This run uses the IHP SG13G2 PDK with a modified .lib file. The gates' delay, capacitance and power values were changed, so the results differ from those of the original IHP SG13G2. The other PDK files (.lef, .gds, wire RC) are unchanged.

## src/rtl/bram_rect_writer.sv

```systemverilog
// Rectangle-fill write engine for the square RGB frame buffer.
// Each accepted command is clipped to the buffer edges and then written out pixel by pixel in raster order.
//
// state | meaning
// ------+---------------------------------------------------------------
// IDLE  | cmd_ready high; latches and clips the next command
// FILL  | one pixel per cycle in which wr_allow is high; counters hold otherwise
// DONE  | single-cycle completion pulse, then back to IDLE
module bram_rect_writer #(
    parameter int ADDR_BITS = 7,
    parameter int DATA_W    = 12
) (
    input  logic                 clk,
    input  logic                 reset_n,
    input  logic                 cmd_valid,
    output logic                 cmd_ready,
    input  logic [ADDR_BITS-1:0] cmd_x,
    input  logic [ADDR_BITS-1:0] cmd_y,
    input  logic [ADDR_BITS:0]   cmd_w,
    input  logic [ADDR_BITS:0]   cmd_h,
    input  logic [DATA_W-1:0]    cmd_color,
    input  logic                 wr_allow,
    output logic                 we,
    output logic [ADDR_BITS-1:0] wr_row,
    output logic [ADDR_BITS-1:0] wr_col,
    output logic [DATA_W-1:0]    wr_data,
    output logic                 busy,
    output logic                 done
);

    typedef enum logic [1:0] {
        S_IDLE = 2'd0,
        S_FILL = 2'd1,
        S_DONE = 2'd2
    } state_t;

    localparam logic [ADDR_BITS:0] SPAN = {1'b1, {ADDR_BITS{1'b0}}};
    localparam logic [ADDR_BITS:0] ONE  = {{ADDR_BITS{1'b0}}, 1'b1};

    state_t               state, state_nxt;
    logic [ADDR_BITS-1:0] x_q, y_q;
    logic [DATA_W-1:0]    color_q;
    logic [ADDR_BITS:0]   ew_q, eh_q;
    logic [ADDR_BITS-1:0] col_cnt, row_cnt;

    logic [ADDR_BITS:0]   room_x, room_y;
    logic [ADDR_BITS:0]   clip_w, clip_h;
    logic                 accept;
    logic                 last_col, last_row;

    // Room to the edge is 1..SPAN, computed one bit wider so it never wraps.
    assign room_x = SPAN - {1'b0, cmd_x};
    assign room_y = SPAN - {1'b0, cmd_y};
    assign clip_w = (cmd_w < room_x) ? cmd_w : room_x;
    assign clip_h = (cmd_h < room_y) ? cmd_h : room_y;

    assign last_col = ({1'b0, col_cnt} == (ew_q - ONE));
    assign last_row = ({1'b0, row_cnt} == (eh_q - ONE));

    assign wr_row  = y_q + row_cnt;
    assign wr_col  = x_q + col_cnt;
    assign wr_data = color_q;

    always_ff @(posedge clk or negedge reset_n) begin
        if (!reset_n) begin
            state <= S_IDLE;
        end else begin
            state <= state_nxt;
        end
    end

    always_comb begin
        state_nxt = state;
        cmd_ready = 1'b0;
        busy      = 1'b0;
        done      = 1'b0;
        we        = 1'b0;
        accept    = 1'b0;
        case (state)
            S_IDLE: begin
                cmd_ready = 1'b1;
                if (cmd_valid) begin
                    accept    = 1'b1;
                    state_nxt = ((clip_w == '0) || (clip_h == '0)) ? S_DONE : S_FILL;
                end
            end
            S_FILL: begin
                busy = 1'b1;
                we   = wr_allow;
                if (wr_allow && last_col && last_row) begin
                    state_nxt = S_DONE;
                end
            end
            S_DONE: begin
                busy      = 1'b1;
                done      = 1'b1;
                state_nxt = S_IDLE;
            end
            default: begin
                state_nxt = S_IDLE;
            end
        endcase
    end

    always_ff @(posedge clk or negedge reset_n) begin
        if (!reset_n) begin
            x_q     <= '0;
            y_q     <= '0;
            color_q <= '0;
            ew_q    <= '0;
            eh_q    <= '0;
            col_cnt <= '0;
            row_cnt <= '0;
        end else if (accept) begin
            x_q     <= cmd_x;
            y_q     <= cmd_y;
            color_q <= cmd_color;
            ew_q    <= clip_w;
            eh_q    <= clip_h;
            col_cnt <= '0;
            row_cnt <= '0;
        end else if (we) begin
            // Row counter parks on the final row so addresses stay in range after the last pixel.
            if (last_col) begin
                col_cnt <= '0;
                if (!last_row) begin
                    row_cnt <= row_cnt + 1'b1;
                end
            end else begin
                col_cnt <= col_cnt + 1'b1;
            end
        end
    end

endmodule

```

## config.mk

```make
export PLATFORM = ihp-sg13g2
export DESIGN_NAME = bram_rect_writer
export DESIGN_NICKNAME = d
export VERILOG_FILES = /design/src/rtl/bram_rect_writer.sv
export SDC_FILE = /design/constraint.sdc
export NUM_CORES = 1
export LEC_CHECK = 0
export ABC_CLOCK_PERIOD_IN_PS = 2600
export BUFFER_PORTS_ARGS = -buffer_cell sg13g2_buf_2
export CAP_MARGIN = 20
export CORE_MARGIN = 30
export CORE_UTILIZATION = 55
export CTS_BUF_LIST = sg13g2_buf_4 sg13g2_buf_8
export DETAILED_ROUTE_END_ITERATION = 10
export GPL_ROUTABILITY_DRIVEN = 1
export LIB_FILES = /design/modified/sg13g2_stdcell_typ_1p20V_25C.lib
export PLACE_DENSITY = 0.79
export REMOVE_ABC_BUFFERS = 1
export SLEW_MARGIN = 10
export SYNTH_ARGS = -nofsm -noshare
export SYNTH_HDL_FRONTEND = slang
export SYNTH_SLANG_ARGS = --single-unit
```

## constraint.sdc

```tcl
create_clock -name clk -period 2.6 [get_ports clk]
set_input_delay 0.52 -clock clk [delete_from_list [all_inputs] [get_ports clk]]
set_output_delay 0.52 -clock clk [all_outputs]
set_load 0.01 [all_outputs]
```

## ihp-sg13g2_excerpts/config.mk

```make
# Excerpt of ihp-sg13g2/config.mk
# The design's config.mk overrides what is set with ?=.
export DONT_USE_CELLS += \
sg13g2_lgcp_1 \
sg13g2_sighold \
sg13g2_slgcp_1 \
sg13g2_dfrbp_2
export IO_PLACER_V ?= Metal2
export IO_PLACER_H ?= Metal3
export MIN_ROUTING_LAYER    ?= Metal2
export MAX_ROUTING_LAYER    ?= Metal5
```

## ihp-sg13g2_excerpts/tech.lef

```lef
# Excerpt of ihp-sg13g2/lef/sg13g2_tech.lef
LAYER Metal1
  TYPE ROUTING ;
  DIRECTION HORIZONTAL ;
  PITCH 0.42 ;
  WIDTH 0.16 ;
END Metal1
LAYER Metal2
  TYPE ROUTING ;
  DIRECTION VERTICAL ;
  PITCH 0.48 ;
  WIDTH 0.20 ;
END Metal2
LAYER Metal3
  TYPE ROUTING ;
  DIRECTION HORIZONTAL ;
  PITCH 0.42 ;
  WIDTH 0.20 ;
END Metal3
LAYER Metal4
  TYPE ROUTING ;
  DIRECTION VERTICAL ;
  PITCH 0.48 ;
  WIDTH 0.20 ;
END Metal4
LAYER Metal5
  TYPE ROUTING ;
  DIRECTION HORIZONTAL ;
  PITCH 0.42 ;
  WIDTH 0.20 ;
END Metal5
# Excerpt of ihp-sg13g2/lef/sg13g2_stdcell.lef
SITE CoreSite
  CLASS CORE ;
  SIZE 0.48 BY 3.78 ;
END CoreSite
```

## ihp-sg13g2_excerpts/setRC.tcl

```tcl
# Excerpt of ihp-sg13g2/setRC.tcl
# Resistance in kohm and capacitance in pF, per um of wire. Final timing uses extracted values instead.
set_layer_rc -layer Metal2 -resistance 2.53519E-03 -capacitance 1.69121E-04
set_layer_rc -layer Metal3 -resistance 1.54329E-03 -capacitance 1.82832E-04
set_layer_rc -layer Metal4 -resistance 6.31424E-04 -capacitance 1.66454E-04
set_layer_rc -layer Metal5 -resistance 6.84051E-04 -capacitance 8.57431E-05
set_wire_rc -signal -resistance 2.07259E-03 -capacitance 1.73072E-04
set_wire_rc -clock -resistance 2.48603E-03 -capacitance 1.44812E-04
```

## ihp-sg13g2_excerpts/modified/cells.lib

```liberty
/* Modified .lib (not the original IHP SG13G2 values) */
/* Excerpt of the modified library that the flow read. Cells: for some kinds of gate, the type with
   the most total area after synthesis (run 1). Some cells of the worst setup path after synthesis
   (run 1) are included. Delay tables are given for some arcs of that path, cut to the rows and
   columns near its slews and loads. Of an arc's conditions, only those that set its delay on the
   path are kept. The other tables are samples, cut to their first index points. Other cells,
   attributes and tables are omitted. */
/* /design/modified/sg13g2_stdcell_typ_1p20V_25C.lib (modified) */
library (sg13g2_stdcell_typ_1p20V_25C) {
  delay_model : table_lookup;
  capacitive_load_unit (1,pf);
  leakage_power_unit : "1pW";
  time_unit : "1ns";
  voltage_unit : "1V";
  nom_voltage : 1.2;
  power_lut_template (POWER_7x7ds1) {
    variable_1 : input_transition_time;
    variable_2 : total_output_net_capacitance;
  }
  lu_table_template (TIMING_DELAY_7x7ds1) {
    variable_1 : input_net_transition;
    variable_2 : total_output_net_capacitance;
  }
  power_lut_template (passive_POWER_7x1ds1) {
    variable_1 : input_transition_time;
  }
  cell (sg13g2_a21o_2) {
    area : 14.5152;
    pin (X) {
      direction : "output";
      function : "((A1*A2)+B1)";
      timing () {
        related_pin : "A1";
        timing_sense : positive_unate;
        timing_type : combinational;
        when : "!B1";
        cell_rise (TIMING_DELAY_7x7ds1) {
          index_1 ("0.0186, 0.0966, 0.174, 0.3294");
          index_2 ("0.001, 0.0468");
          values ( \
            "0.0820543, 0.155555", \
            "0.11781, 0.191871", \
            "0.143716, 0.219138", \
            "0.181595, 0.260692" \
          );
        }
      }
    }
    pin (A1) {
      direction : "input";
      capacitance : 0.00249291;
    }
    pin (A2) {
      direction : "input";
      capacitance : 0.00248745;
    }
    pin (B1) {
      direction : "input";
      capacitance : 0.00236374;
    }
  }
  cell (sg13g2_a21oi_1) {
    area : 9.072;
    cell_leakage_power : 41.2117;
    pin (Y) {
      direction : "output";
      function : "!((A1*A2)+B1)";
    }
    pin (A1) {
      direction : "input";
      capacitance : 0.00259197;
    }
    pin (A2) {
      direction : "input";
      capacitance : 0.00262256;
    }
    pin (B1) {
      direction : "input";
      capacitance : 0.00247533;
    }
  }
  cell (sg13g2_and2_1) {
    area : 9.072;
    cell_leakage_power : 74.3094;
    pin (X) {
      direction : "output";
      function : "(A*B)";
      timing () {
        related_pin : "A";
        timing_sense : positive_unate;
        timing_type : combinational;
        cell_rise (TIMING_DELAY_7x7ds1) {
          index_1 ("0.0186, 0.0966");
          index_2 ("0.001, 0.0234");
          values ( \
            "0.0590048, 0.120223", \
            "0.0876536, 0.149738" \
          );
        }
      }
    }
    pin (A) {
      direction : "input";
      capacitance : 0.00226288;
    }
    pin (B) {
      direction : "input";
      capacitance : 0.00225715;
    }
  }
  cell (sg13g2_buf_1) {
    area : 7.2576;
    cell_leakage_power : 71.7061;
    pin (X) {
      direction : "output";
      function : "A";
    }
    pin (A) {
      direction : "input";
      capacitance : 0.00228602;
    }
  }
  cell (sg13g2_buf_4) {
    area : 14.5152;
    pin (X) {
      direction : "output";
      function : "A";
      timing () {
        related_pin : "A";
        timing_sense : positive_unate;
        timing_type : combinational;
        cell_fall (TIMING_DELAY_7x7ds1) {
          index_1 ("0.0186, 0.0966");
          index_2 ("0.001, 0.0936");
          values ( \
            "0.0799291, 0.162107", \
            "0.127802, 0.21127" \
          );
        }
      }
    }
    pin (A) {
      direction : "input";
      capacitance : 0.00373917;
    }
  }
  cell (sg13g2_buf_8) {
    area : 23.5872;
    pin (X) {
      direction : "output";
      function : "A";
      timing () {
        related_pin : "A";
        timing_sense : positive_unate;
        timing_type : combinational;
        cell_rise (TIMING_DELAY_7x7ds1) {
          index_1 ("0.0186, 0.0966");
          index_2 ("0.001, 0.1872, 0.312");
          values ( \
            "0.0715141, 0.16475, 0.2209", \
            "0.119908, 0.21465, 0.270609" \
          );
        }
      }
    }
    pin (A) {
      direction : "input";
      capacitance : 0.00865144;
    }
  }
  cell (sg13g2_dfrbpq_1) {
    area : 48.9888;
    cell_leakage_power : 209.312;
    pin (Q) {
      direction : "output";
      function : "IQ";
      timing () {
        related_pin : "CLK";
        timing_sense : non_unate;
        timing_type : rising_edge;
        cell_rise (TIMING_DELAY_7x7ds1) {
          index_1 ("0.0186, 0.0966");
          index_2 ("0.001, 0.0234, 0.039");
          values ( \
            "0.154749, 0.21934, 0.262223", \
            "0.191944, 0.257105, 0.300103" \
          );
        }
      }
    }
    pin (CLK) {
      direction : "input";
      capacitance : 0.00285277;
      internal_power () {
        rise_power (passive_POWER_7x1ds1) {
          index_1 ("0.0186, 0.0966, 0.174");
          values ( \
            "0.0104945, 0.0101275, 0.0101526" \
          );
        }
      }
    }
    pin (D) {
      direction : "input";
      capacitance : 0.00146221;
    }
    pin (RESET_B) {
      direction : "input";
      capacitance : 0.00523926;
    }
    ff (IQ,IQN) {
      clear : "RESET_B'";
      clocked_on : "CLK";
      next_state : "D";
    }
  }
  cell (sg13g2_inv_1) {
    area : 5.4432;
    cell_leakage_power : 25.8313;
    pin (Y) {
      direction : "output";
      function : "!(A)";
      timing () {
        related_pin : "A";
        timing_sense : negative_unate;
        timing_type : combinational;
        cell_rise (TIMING_DELAY_7x7ds1) {
          index_1 ("0.0186, 0.0966, 0.174");
          index_2 ("0.001, 0.0234");
          values ( \
            "0.0213873, 0.0882928", \
            "0.0414267, 0.132474", \
            "0.0514377, 0.167471" \
          );
        }
      }
    }
    pin (A) {
      direction : "input";
      capacitance : 0.00243733;
    }
  }
  cell (sg13g2_mux2_1) {
    area : 18.144;
    cell_leakage_power : 110.853;
    pin (X) {
      direction : "output";
      function : "(!S*A0)+(S*A1)";
      timing () {
        related_pin : "A1";
        timing_sense : positive_unate;
        timing_type : combinational;
        cell_fall (TIMING_DELAY_7x7ds1) {
          index_1 ("0.0186, 0.0966, 0.174");
          index_2 ("0.001, 0.0234");
          values ( \
            "0.106693, 0.188945", \
            "0.141543, 0.224881", \
            "0.167969, 0.253645" \
          );
        }
      }
      internal_power () {
        related_pin : "S";
        rise_power (POWER_7x7ds1) {
          index_1 ("0.0186, 0.0966, 0.174");
          index_2 ("0.001, 0.0234, 0.039");
          values ( \
            "0.0117998, 0.0122946, 0.0123303", \
            "0.0116811, 0.0121507, 0.0122267", \
            "0.0116405, 0.0120181, 0.0120982" \
          );
        }
      }
    }
    pin (A0) {
      direction : "input";
      capacitance : 0.0030308;
    }
    pin (A1) {
      direction : "input";
      capacitance : 0.00314422;
    }
    pin (S) {
      direction : "input";
      capacitance : 0.00550484;
    }
  }
  cell (sg13g2_nand2_1) {
    area : 7.2576;
    cell_leakage_power : 33.3107;
    pin (Y) {
      direction : "output";
      function : "!(A*B)";
      timing () {
        related_pin : "A";
        timing_sense : negative_unate;
        timing_type : combinational;
        cell_rise (TIMING_DELAY_7x7ds1) {
          index_1 ("0.0186, 0.0966");
          index_2 ("0.001, 0.0234");
          values ( \
            "0.0274888, 0.105101", \
            "0.0528838, 0.156711" \
          );
        }
      }
    }
    pin (A) {
      direction : "input";
      capacitance : 0.00227988;
    }
    pin (B) {
      direction : "input";
      capacitance : 0.00235271;
    }
  }
  cell (sg13g2_nor2_1) {
    area : 7.2576;
    cell_leakage_power : 36.4863;
    pin (Y) {
      direction : "output";
      function : "!(A+B)";
      timing () {
        related_pin : "A";
        timing_sense : negative_unate;
        timing_type : combinational;
        cell_rise (TIMING_DELAY_7x7ds1) {
          index_1 ("0.0186, 0.0966");
          index_2 ("0.001, 0.0234, 0.039");
          values ( \
            "0.0364947, 0.150438, 0.228546", \
            "0.0570812, 0.177515, 0.255885" \
          );
        }
      }
    }
    pin (A) {
      direction : "input";
      capacitance : 0.00328393;
    }
    pin (B) {
      direction : "input";
      capacitance : 0.00315258;
    }
  }
  cell (sg13g2_o21ai_1) {
    area : 9.072;
    cell_leakage_power : 55.7216;
    pin (Y) {
      direction : "output";
      function : "!((A1+A2)*B1)";
      timing () {
        related_pin : "A1";
        timing_sense : negative_unate;
        timing_type : combinational;
        cell_rise (TIMING_DELAY_7x7ds1) {
          index_1 ("0.0186, 0.0966");
          index_2 ("0.001, 0.0234");
          values ( \
            "0.0975886, 0.326495", \
            "0.139209, 0.373807" \
          );
        }
      }
    }
    pin (A1) {
      direction : "input";
      capacitance : 0.00262981;
    }
    pin (A2) {
      direction : "input";
      capacitance : 0.00260567;
    }
    pin (B1) {
      direction : "input";
      capacitance : 0.00250351;
    }
  }
  cell (sg13g2_or3_1) {
    area : 12.7008;
    cell_leakage_power : 59.7423;
    pin (X) {
      direction : "output";
      function : "(A+B+C)";
      timing () {
        related_pin : "C";
        timing_sense : positive_unate;
        timing_type : combinational;
        cell_fall (TIMING_DELAY_7x7ds1) {
          index_1 ("0.0186, 0.0966");
          index_2 ("0.001, 0.0234, 0.039");
          values ( \
            "0.144179, 0.239821, 0.288983", \
            "0.18087, 0.277345, 0.32612" \
          );
        }
      }
    }
    pin (A) {
      direction : "input";
      capacitance : 0.00194567;
    }
    pin (B) {
      direction : "input";
      capacitance : 0.00189572;
    }
    pin (C) {
      direction : "input";
      capacitance : 0.00180231;
    }
  }
  cell (sg13g2_xnor2_1) {
    area : 14.5152;
    cell_leakage_power : 118.808;
    pin (Y) {
      direction : "output";
      function : "!(A^B)";
      timing () {
        related_pin : "A";
        timing_sense : non_unate;
        timing_type : combinational;
        cell_rise (TIMING_DELAY_7x7ds1) {
          index_1 ("0.0186, 0.0966, 0.174");
          index_2 ("0.001, 0.0234, 0.039");
          values ( \
            "0.0500444, 0.171502, 0.254239", \
            "0.0753828, 0.201096, 0.284169", \
            "0.0911234, 0.226658, 0.310448" \
          );
        }
      }
      internal_power () {
        related_pin : "B";
        rise_power (POWER_7x7ds1) {
          index_1 ("0.0186, 0.0966");
          index_2 ("0.001, 0.0234, 0.039");
          values ( \
            "0.00898877, 0.00895141, 0.00874748", \
            "0.00860774, 0.00878589, 0.0087426" \
          );
        }
      }
    }
    pin (A) {
      direction : "input";
      capacitance : 0.00562179;
    }
    pin (B) {
      direction : "input";
      capacitance : 0.00508831;
    }
  }
}
```

Results with the modified .lib:
Use of the excerpt's cells after synthesis (run 1)
Cells by type
  dfrbpq_1: number 58, area 2841.4 sq um
  mux2_1: number 31, area 562.5 sq um
  xnor2_1: number 30, area 435.5 sq um
  o21ai_1: number 46, area 417.3 sq um
  nor2_1: number 35, area 254.0 sq um
  nand2_1: number 34, area 246.8 sq um
  a21oi_1: number 24, area 217.7 sq um
  buf_1: number 25, area 181.4 sq um
  buf_4: number 10, area 145.2 sq um
  inv_1: number 25, area 136.1 sq um
  or3_1: number 7, area 88.9 sq um
  buf_8: number 3, area 70.8 sq um
  and2_1: number 3, area 27.2 sq um
  a21o_2: number 1, area 14.5 sq um
  other types (19): number 147, area 1692.4 sq um
  total: number 479, area 7331.6 sq um

Slew, load and delay along the worst setup path after synthesis (run 1)
No wires, ideal clock.
Launch
  path type: input to register
  input arrival: 0.5200 ns
Arc by arc
  buf_8: timing arc A->X, edge in and out fall->fall, input transition 0.0000 ns, fanout 10, load 0.0317 pF, arc delay 0.0831 ns
  or4_1: timing arc B->X, edge in and out fall->fall, input transition 0.0343 ns, fanout 1, load 0.0036 pF, arc delay 0.2518 ns
  buf_4: timing arc A->X, edge in and out fall->fall, input transition 0.0562 ns, fanout 4, load 0.0125 pF, arc delay 0.1133 ns
  or3_1: timing arc C->X, edge in and out fall->fall, input transition 0.0333 ns, fanout 1, load 0.0036 pF, arc delay 0.1621 ns
  buf_4: timing arc A->X, edge in and out fall->fall, input transition 0.0462 ns, fanout 6, load 0.0134 pF, arc delay 0.1080 ns
  or3_1: timing arc B->X, edge in and out fall->fall, input transition 0.0337 ns, fanout 1, load 0.0025 pF, arc delay 0.1776 ns
  a221oi_1: timing arc B2->Y, edge in and out fall->rise, input transition 0.0421 ns, fanout 1, load 0.0025 pF, arc delay 0.1227 ns
  a21o_2: timing arc A1->X, edge in and out rise->rise, input transition 0.0966 ns, fanout 3, load 0.0144 pF, arc delay 0.1394 ns
  buf_8: timing arc A->X, edge in and out rise->rise, input transition 0.0458 ns, fanout 10, load 0.0361 pF, arc delay 0.1061 ns
  mux2_1: timing arc S->X, edge in and out rise->fall, input transition 0.0416 ns, fanout 1, load 0.0031 pF, arc delay 0.1701 ns
  mux2_1: timing arc A1->X, edge in and out fall->fall, input transition 0.0392 ns, fanout 1, load 0.0015 pF, arc delay 0.1176 ns
At the end point
  arrival: 2.0719 ns
  required time: 2.4782 ns
  path slack: 0.4064 ns

Results with the modified .lib:
==> results of run 1 <==
## per-layer routing
layer	wire length, um	GRT usage [%]	vias to the layer above	part of all wire, %
Metal1	-	-	1863	-
Metal2	8110	17.4	1599	55
Metal3	6430	9.79	65	43
Metal4	298	0	0	2.0
Metal5	0	0	-	0
## layout make-up
cell class / count / share of cell area (%)
clock buffers: 17 / 4.76
multi-input cells: 354 / 47.2
flip-flops and latches: 58 / 34.6
clock inverters: 6 / 0.397
repair buffers: 110 / 11.4
inverters: 25 / 1.65
## stage by stage
| stage | utilization [%] | hold WS [ps] | instance area (um2) | cells | total power [W] |
|---|---|---|---|---|---|
| finish | 63.0 | 298 | 8240 | 570 | 0.00380 |
| floorplan | - | 256 | 6860 | 437 | 0.00242 |
| CTS | 62.8 | 282 | 8200 | 567 | 0.00382 |
| global placement | 59.5 | 281 | 7770 | 543 | 0.00287 |
| detailed placement | 59.5 | 287 | 7770 | 543 | 0.00292 |
| global route | 63.0 | 260 | 8240 | 570 | 0.00400 |
## cells in the final DEF (no fill, tap or decap), drive strengths merged
master  count
and2        3
xor2       18
nor3       21
nand2      37
mux2       33
nand2b      6
nor2b      15
a221oi      8
xnor2      30
and3        2
o21ai      46
dfrbpq     58
nor4        8
buf       127
or2         9
a21o       18
nand3b      2
nor2       35
a21oi      24
or3         7
a22oi      11
nand4       5
nand3      10
or4         6
inv        31
## registers in the layout (all words and copies together) (netlist names)
name / count
state: 2
row_cnt: 7
col_cnt: 7
x_q: 7
wr_data: 12
eh_q: 8
ew_q: 8
y_q: 7
## report_power, final
part           total (W)  switching (W)  internal [W]
clock network   0.000896       0.000264      0.000631
registers        0.00175       0.000211       0.00154
logic            0.00115       0.000481      0.000672
total            0.00380       0.000956       0.00284
## worst paths after layout
check	end	slack [ps]	cells after the start	from
max in group asynchronous	wr_data[8]$_DFFE_PN0P_	1550	3	reset_n
setup / recovery	wr_row[6]	160	9	row_cnt[1]$_DFFE_PN0P_
hold / removal	wr_data[9]$_DFFE_PN0P_	300	2	cmd_color[9]
setup reg to reg	row_cnt[6]$_DFFE_PN0P_	470	8	ew_q[1]$_DFFE_PN0P_
hold reg to reg	state[1]$_DFFE_PN0P_	310	1	state[1]$_DFFE_PN0P_
min in group asynchronous	row_cnt[5]$_DFFE_PN0P_	360	1	reset_n
## critical path, delay by kind of cell, from the launching register on
| kind | cells | cell delay [ps] |
|---|---|---|
| AO/OA/AOI/OAI | 6 | 890 |
| flip-flops | 1 | 250 |
| XOR/XNOR | 1 | 110 |
| buffers and inverters | 1 | 120 |
| AND/OR/NAND/NOR | 1 | 110 |
## logic make-up (layout without fill, tap and decap cells)
kind of cell / Yosys count / in the layout
compound gates: 107 / 107
xor+xnor: 48 / 48
buf+inv: 67 / 158
flops: 58 / 58
mux: 33 / 33
simple gates: 166 / 166
## what timing repair did
item / 4_1_cts / 5_1_grt
setup endpoints to repair: 1 / 2
hold endpoints to repair: 0 / 0
resized for setup: 0 / 6
hold buffers: 0 / 0
pin swaps: 1 / 8
setup buffers: 1 / 3
==> results.yml, run 1 <==
worst_setup_path:
  slowest_delay_ps: 250
  crit_type: "flip-flop to output pin"
  crit_top_cell: "o21ai_1"
  worstPathCellList: "a22oi_1 > o21ai_1 > nand2_2 > o21ai_1 > a21o_1 > a21o_1 > o21ai_1 > xnor2_1 > buf_2"
  worstPathRequired_ps: 2080
  cpMaxStageDelayCell: "dfrbpq_2"
  cp.arrival_ps: 1920
  cp-start-kind: "flip-flop"
  end_kind: "output pin"
  critPathMaxFanout: 8
finish:
  multi_input_area_um2: 3890
  layout.nets: 612
  n_fill_cell: 684
  area_growth_pct: 12.3
  register_area_um2: 2850
  drive_above_1_share_pct: 18.6
  diodes: 0
detailed_routing:
  vias_per_cell: 6.19
  postRouteAntennaNets: 0
  dr.pass1.iters: 4
  drt_iter0_markers: 199
  num_vias: 3527
  wl_per_cell_um: 26.0
  drc: 0
  routed_wl_mm: 14.8
floorplanning:
  pin_count: 76
  die_h_um: 175
  nWellTaps: 0
  die_w_um: 175
  die_area_um2: 30800
  core-area_um2: 13100
  initial_utilization_pct: 56.1
  rows: 30
sta:
  tns_ps: 0
  tightest_slew_ps: 361
  setup_ws_ps: 161
  period_needed_ps: 2440
  setup_viol: 0
  rsz0062_at_grt: "false"
  hold_viol_final: 0
  slew_headroom_pct: 85.6
  fin_worst_skew_ps: 4.62
  fanout_violations: 1
  finalCritPeriodShare_pct: 93.8
  drv_slew: 0
  max_freq_mhz: 410
outcome:
  violations: "max-fanout violations"
  status: "complete, but fails checks"
power_and_ir_drop:
  p_leak_nw: 216
  power_density_nw_per_um2: 461
  vdd_drop_max_uv: 8320
global_routing:
  first_global_vias: 3475
  grt_pass1_wl_mm: 23.0
  grt.overflow.total: 0
  grt_usage_pct: 6.58
  antenna_found_initial: 0
  grt_start_max_net_pins: 17
yosys:
  synth_comb_area_leader: "simple AND/OR/NAND/NOR gates"
  yosysUniqueCellTypes: 33
  synth_area_leaders: "dfrbpq_1 39%, mux2_1 7.7%, xnor2_1 5.9%"
  synthXorXnorAreaFrac_pct: 9.50
  yosysMostFrequentCell: "dfrbpq_1"
  yosys_warnings: 1
  syn_avg_cell_area_um2: 15.3
  synth_area_um2: 7330
  synth-simple-area-share_pct: 20.2
  synth_top_area_share_pct: 38.8
  muxShareOfSynthArea_pct: 8.22
  ys_seq_elements: 58
  netlist_top_cells_count: "58 x dfrbpq_1, 46 x o21ai_1, 35 x nor2_1"
  synth_ff_type: "dfrbpq_1"
  synthCells: 479
  synth_compound_area_share_pct: 15.0
  synth_area_leader_cell: "dfrbpq_1"
  ys_seq_area_share_pct: 38.8
placed_design:
  hpwlAfterDp_mm: 11.9
  portBuffers: 75
  place.gp.congestion: 0.517
  place_ws_ps: 279
worst_hold_path:
  min_path_type: "primary input to flip-flop"
cts:
  cts_num_sinks: 58
  cts_buffers: 17
  clkTransAtPathRegs_ps: 40
  clkLatencyLatePin_ps: 440
  h-tree-depth: 4
  clockBufferDepth: 2
  cts_root_buffer: "buf_4"
  cts_tree: "built"
flow_run:
  cap_violations: 0
No activity file was read; power rests on OpenSTA's default activity.
==> run 2, diff against run 1 <==
RECOVER_POWER = 50   (was unset)
Results with the modified .lib:
==> results.yml, run 2 (same netlist as run 1, synthesis figures left out) <==
worst_setup_path:
  startpoint: "row_cnt[1]$_DFFE_PN0P_"
  cp_num_buf_inv: 1
  cp_top_family: "compound AO/OA/AOI/OAI gates"
  worstPathRequired_ps: 2080
  critPathMaxFanout: 8
  r2r-start: "ew_q[1]$_DFFE_PN0P_"
  slowest_delay_ps: 250
  cp-start-kind: "flip-flop"
  cpMaxStageDelayCell: "dfrbpq_2"
  crit_top_cell: "o21ai_1"
  cp.arrival_ps: 1920
  worstPathCellList: "a22oi_1 > o21ai_1 > nand2_2 > o21ai_1 > a21o_1 > a21o_1 > o21ai_1 > xnor2_1 > buf_2"
  end_kind: "output pin"
  worstRegToRegCells: 8
  r2r_slack_ps: 470
  crit_type: "flip-flop to output pin"
  worst_r2r_endpoint: "row_cnt[6]$_DFFE_PN0P_"
floorplanning:
  rows: 30
  die_h_um: 175
  initial_utilization_pct: 56.1
  die_w_um: 175
  die_area_um2: 30800
  pin_count: 76
  core-area_um2: 13100
  nWellTaps: 0
power_and_ir_drop:
  p_leak_nw: 215
  vdd_drop_max_uv: 8280
  power_w: 0.00379
  power_density_nw_per_um2: 461
outcome:
  status: "complete, but fails checks"
  violations: "max-fanout violations"
global_routing:
  grt_usage_pct: 6.58
  first_global_vias: 3475
  grt.overflow.total: 0
  antenna_found_initial: 0
  grt_pass1_wl_mm: 23.0
  grt_start_max_net_pins: 17
placed_design:
  portBuffers: 75
  hpwlAfterDp_mm: 11.9
  place.gp.congestion: 0.517
detailed_routing:
  routed_wl_mm: 14.8
  drt_iter0_markers: 210
  dr.pass1.iters: 4
  vias_per_cell: 6.21
  wl_per_cell_um: 25.9
  drc: 0
  num_vias: 3540
  postRouteAntennaNets: 0
finish:
  area_growth_pct: 12.1
  multi_input_area_um2: 3890
  largest_register_ff_count: 12
  diodes: 0
  final_cell_mix: "66 x buf_2, 53 x dfrbpq_1, 46 x o21ai_1"
  n_fill_cell: 693
  layout.nets: 612
  layout_commonest_cell: "buf_2"
  drive_above_1_share_pct: 16.8
  register_area_um2: 2850
worst_hold_path:
  hold_path_end: "wr_data[9]$_DFFE_PN0P_"
  hold_depth: 2
  min_path_type: "primary input to flip-flop"
  min_from: "cmd_color[9]"
cts:
  clkTransAtPathRegs_ps: 40
  cts_buffers: 17
  h-tree-depth: 4
  clockBufferDepth: 2
  cts_tree: "built"
  cts_root_buffer: "buf_4"
  cts_num_sinks: 58
  ctsHoldBuffers: 0
  clkLatencyLatePin_ps: 440
sta:
  tns_ps: 0
  fanout_violations: 1
  slew_headroom_pct: 85.5
  finalCritPeriodShare_pct: 93.8
  fin_worst_skew_ps: 4.31
  hold_viol_final: 0
  drv_slew: 0
  rsz0062_at_grt: "false"
  max_freq_mhz: 410
  period_needed_ps: 2440
  setup_viol: 0
  hold_slack_ps: 300
  tightest_slew_ps: 365
flow_run:
  cap_violations: 0
[run 2: cell count changes in the layout (fill, tap and decap cells not counted)]
cell,delta
buf_1,+10
buf_2,-10
[run 2: how the worst max path moves through the flow]
stage | end | cells past startpoint
2_1_floorplan | row_cnt[6]$_DFFE_PN0P_ | 6
3_3_place_gp | state[0]$_DFFE_PN0P_ | 10
3_5_place_dp | eh_q[5]$_DFFE_PN0P_ | 9
4_1_cts | wr_row[6] | 9
5_1_grt | wr_row[6] | 9
6_report | wr_row[6] | 9
[run 2: power breakdown]
group	total (W)	internal, W	switching (W)
Combinational	0.00114	0.000659	0.000480
Clock	0.000895	0.000631	0.000264
Sequential	0.00175	0.00154	0.000212
Total	0.00379	0.00283	0.000956
[run 2: per-layer routing]
| layer | GRT usage (%) | wire, um | part of all wire [%] |
|---|---|---|---|
| Metal2 | 17.4 | 7980 | 54 |
| Metal3 | 9.79 | 6390 | 43 |
| Metal4 | 0 | 410 | 2.8 |
| Metal5 | 0 | 4 | 0.027 |
[run 2: stage by stage]
| stage | worst slack [ps] | utilization [%] | instances | instance area [um2] |
|---|---|---|---|---|
| 2_1_floorplan | 318 | - | 437 | 6860 |
| 3_5_place_dp | 279 | 59.5 | 543 | 7770 |
| 6_report | 160 | 62.9 | 570 | 8220 |
| 3_3_place_gp | 326 | 59.5 | 543 | 7770 |
| 4_1_cts | 12.4 | 62.8 | 567 | 8200 |
| 5_1_grt | 2.77 | 62.9 | 570 | 8220 |
[run 2: layout make-up]
type / instances / area share, %
clock buffer: 17 / 4.77
inverter: 25 / 1.66
multi-input combinational: 354 / 47.3
timing repair buffer: 110 / 11.2
clock inverter: 6 / 0.397
sequential: 58 / 34.7
[run 2: timing repair]
| item | in CTS | in global routing |
|---|---|---|
| endpoints found under the hold margin | 0 | 0 |
| resized for setup | 0 | 6 |
| pin swaps | 1 | 8 |
| setup buffers | 1 | 3 |
| endpoints found under the setup margin | 1 | 2 |
==> run 3, diff against run 2 <==
ABC_AREA = 1   (was unset)
Results with the modified .lib:
==> results.yml, run 3 <==
global_routing:
  grt_pass1_wl_mm: 22.7
  grt_start_max_net_pins: 17
  grt.overflow.total: 0
  grt_usage_pct: 6.45
  antenna_found_initial: 0
  first_global_vias: 3681
floorplanning:
  die_w_um: 174
  initial_utilization_pct: 55.6
  rows: 30
  nWellTaps: 0
  pin_count: 76
  die_area_um2: 30200
  die_h_um: 174
  core-area_um2: 12800
placed_design:
  dpl-instance-area_um2: 7850
  hpwlAfterDp_mm: 11.5
  place.gp.congestion: 0.531
  place_ws_ps: 435
  portBuffers: 75
yosys:
  ys_seq_area_share_pct: 39.8
  synthCells: 527
  synth_area_leaders: "dfrbpq_1 40%, nor2_1 11%, xnor2_1 7.7%"
  netlist_top_cells_count: "108 x nor2_1, 67 x inv_1, 58 x dfrbpq_1"
  yosys_warnings: 1
  yosysUniqueCellTypes: 28
  synth_top_area_share_pct: 39.8
  syn_avg_cell_area_um2: 13.5
  synth_area_leader_cell: "dfrbpq_1"
  ys_seq_elements: 58
  yosysMostFrequentCell: "nor2_1"
  synth_area_um2: 7140
  synth_ff_type: "dfrbpq_1"
finish:
  multi_input_area_um2: 3760
  layout.nets: 673
  final_area_um2: 8260
  layout_commonest_cell: "nor2_1"
  n_fill_cell: 683
  final_cell_mix: "108 x nor2_1, 73 x inv_1, 72 x buf_2"
  drive_above_1_share_pct: 19.8
  final_util_pct: 64.3
  register_area_um2: 2840
  largest_register_ff_count: 12
  diodes: 0
  area_growth_pct: 15.7
detailed_routing:
  vias_per_cell: 5.54
  postRouteAntennaNets: 0
  drc: 0
  wl_metal4_um: 235
  dr.pass1.iters: 4
  metal2_length_mm: 7.69
  routed_wl_mm: 14.0
  maxUsedRoutingLayer: "Metal4"
  num_vias: 3496
  wl_per_cell_um: 22.2
  drt_iter0_markers: 146
  dr_wl_metal3_mm: 6.06
cts:
  ctsResizeCount: 0
  cts_root_buffer: "buf_4"
  clockBufferDepth: 2
  cts_tree: "built"
  cts_buffers: 17
  h-tree-depth: 4
  cts_setup_buffers: 0
  clkTransAtPathRegs_ps: 40
  ctsHoldBuffers: 0
  cts_num_sinks: 58
  clkLatencyLatePin_ps: 440
worst_setup_path:
  startpoint: "col_cnt[0]$_DFFE_PN0P_"
  worst_r2r_endpoint: "row_cnt[4]$_DFFE_PN0P_"
  worstPathCellList: "inv_1 > nor2_1 > nor2b_1 > a21oi_1 > nor2b_1 > a21oi_1 > nor2b_1 > a21oi_1 > nor2b_1 > a21oi_1 > nor2b_1 > a21oi_1 > xnor2_1 > buf_2"
  worstPathRequired_ps: 2080
  cp.arrival_ps: 1780
  cp_top_family: "compound AO/OA/AOI/OAI gates"
  cpMaxStageDelayCell: "dfrbpq_1"
  crit_type: "flip-flop to output pin"
  r2r_slack_ps: 860
  cp-start-kind: "flip-flop"
  cp_num_buf_inv: 2
  worstRegToRegCells: 15
  slowest_delay_ps: 220
  critPathMaxFanout: 5
  r2r-start: "ew_q[1]$_DFFE_PN0P_"
  end_kind: "output pin"
outcome:
  violations: "max-fanout violations"
  status: "complete, but fails checks"
sta:
  slew_headroom_pct: 87.5
  rsz0062_at_grt: "false"
  drv_slew: 0
  period_needed_ps: 2300
  finalCritPeriodShare_pct: 88.3
  max_freq_mhz: 436
  tightest_slew_ps: 314
  setup_ws_ps: 305
  setup_viol: 0
  hold_viol_final: 0
  fanout_violations: 1
  fin_worst_skew_ps: 3.86
worst_hold_path:
  min_from: "eh_q[5]$_DFFE_PN0P_"
  min_path_type: "flip-flop to flip-flop"
  hold_depth: 2
  hold_path_end: "eh_q[5]$_DFFE_PN0P_"
flow_run:
  cap_violations: 0
power_and_ir_drop:
  intPower_w: 0.00308
  vdd_drop_max_uv: 5010
  pwr-share-comb_pct: 36.7
  swShare_pct: 27.4
  power_w: 0.00424
  p_seq_share_pct: 42.4
  switchingPower_w: 0.00116
  p_leak_nw: 202
  clkPwrFrac_pct: 20.9
  power_density_nw_per_um2: 513
[run 3: logic make-up (layout without fill, tap and decap cells)]
family / count (synthesis) / after routing / synth area share, %
xor gates and xnor gates: 50 / 50 / 10.2
buffers and inverters: 88 / 192 / 7.47
muxes: 16 / 16 / 4.07
and+or+nand+nor: 247 / 247 / 29.6
DFF: 58 / 58 / 39.8
AOI/OAI and AO/OA: 68 / 68 / 8.87
[run 3: per-stage QoR]
step	hold slack [ps]	cells	setup TNS, ps
CTS	286	631	0
finish	299	631	0
global route	266	631	0
detailed placement	286	608	0
floorplan	265	510	-4300
global placement	286	608	0
[run 3: cell type report]
cell class	instances	area share [%]
clock buffers	17	4.75
inverters	71	4.77
clock inverters	6	0.396
multi-input cells	381	45.5
repair buffers	98	10.2
flip-flops and latches	58	34.4
[run 3: power groups by stage]
stage          logic [W]  registers [W]  clock network (W)
3_3_place_gp     0.00155        0.00180                  0
2_1_floorplan   0.000985        0.00179                  0
6_report         0.00156        0.00180           0.000887
4_1_cts          0.00160        0.00180           0.000901
5_1_grt          0.00175        0.00182           0.000944
3_5_place_dp     0.00159        0.00181                  0
[run 3: metal layers]
metal / vias to the layer above / global-route usage, %
Metal1: 1921 / -
Metal4: 0 / 0.0726
Metal2: 1528 / 16.1
Metal3: 47 / 10.3
Metal5: - / 0
[run 3: worst max-delay path by stage]
stage | end | cells past startpoint | slack, ps
final | wr_col[6] | 14 | 300
after global routing | wr_col[6] | 14 | 100
after CTS | wr_col[6] | 14 | 280
after detailed placement | state[0]$_DFFE_PN0P_ | 16 | 430
after global placement | state[0]$_DFFE_PN0P_ | 16 | 540
after floorplan | row_cnt[4]$_DFFE_PN0P_ | 10 | -500
[run 3: worst register-to-register path, stage by stage, from the launching register on]
cell and delay (ps):
dfrbpq_1 210, nor3_2 150, nand2_2 130, nor2_1 90, nor2_1 50, a21oi_1 70
nand2_1 70, nor3_1 170, nor2_1 100, nor3_2 120, inv_2 90, nor2_2 90
nand2_1 80, nand2_1 50, nand3_1 100, inv_1 50
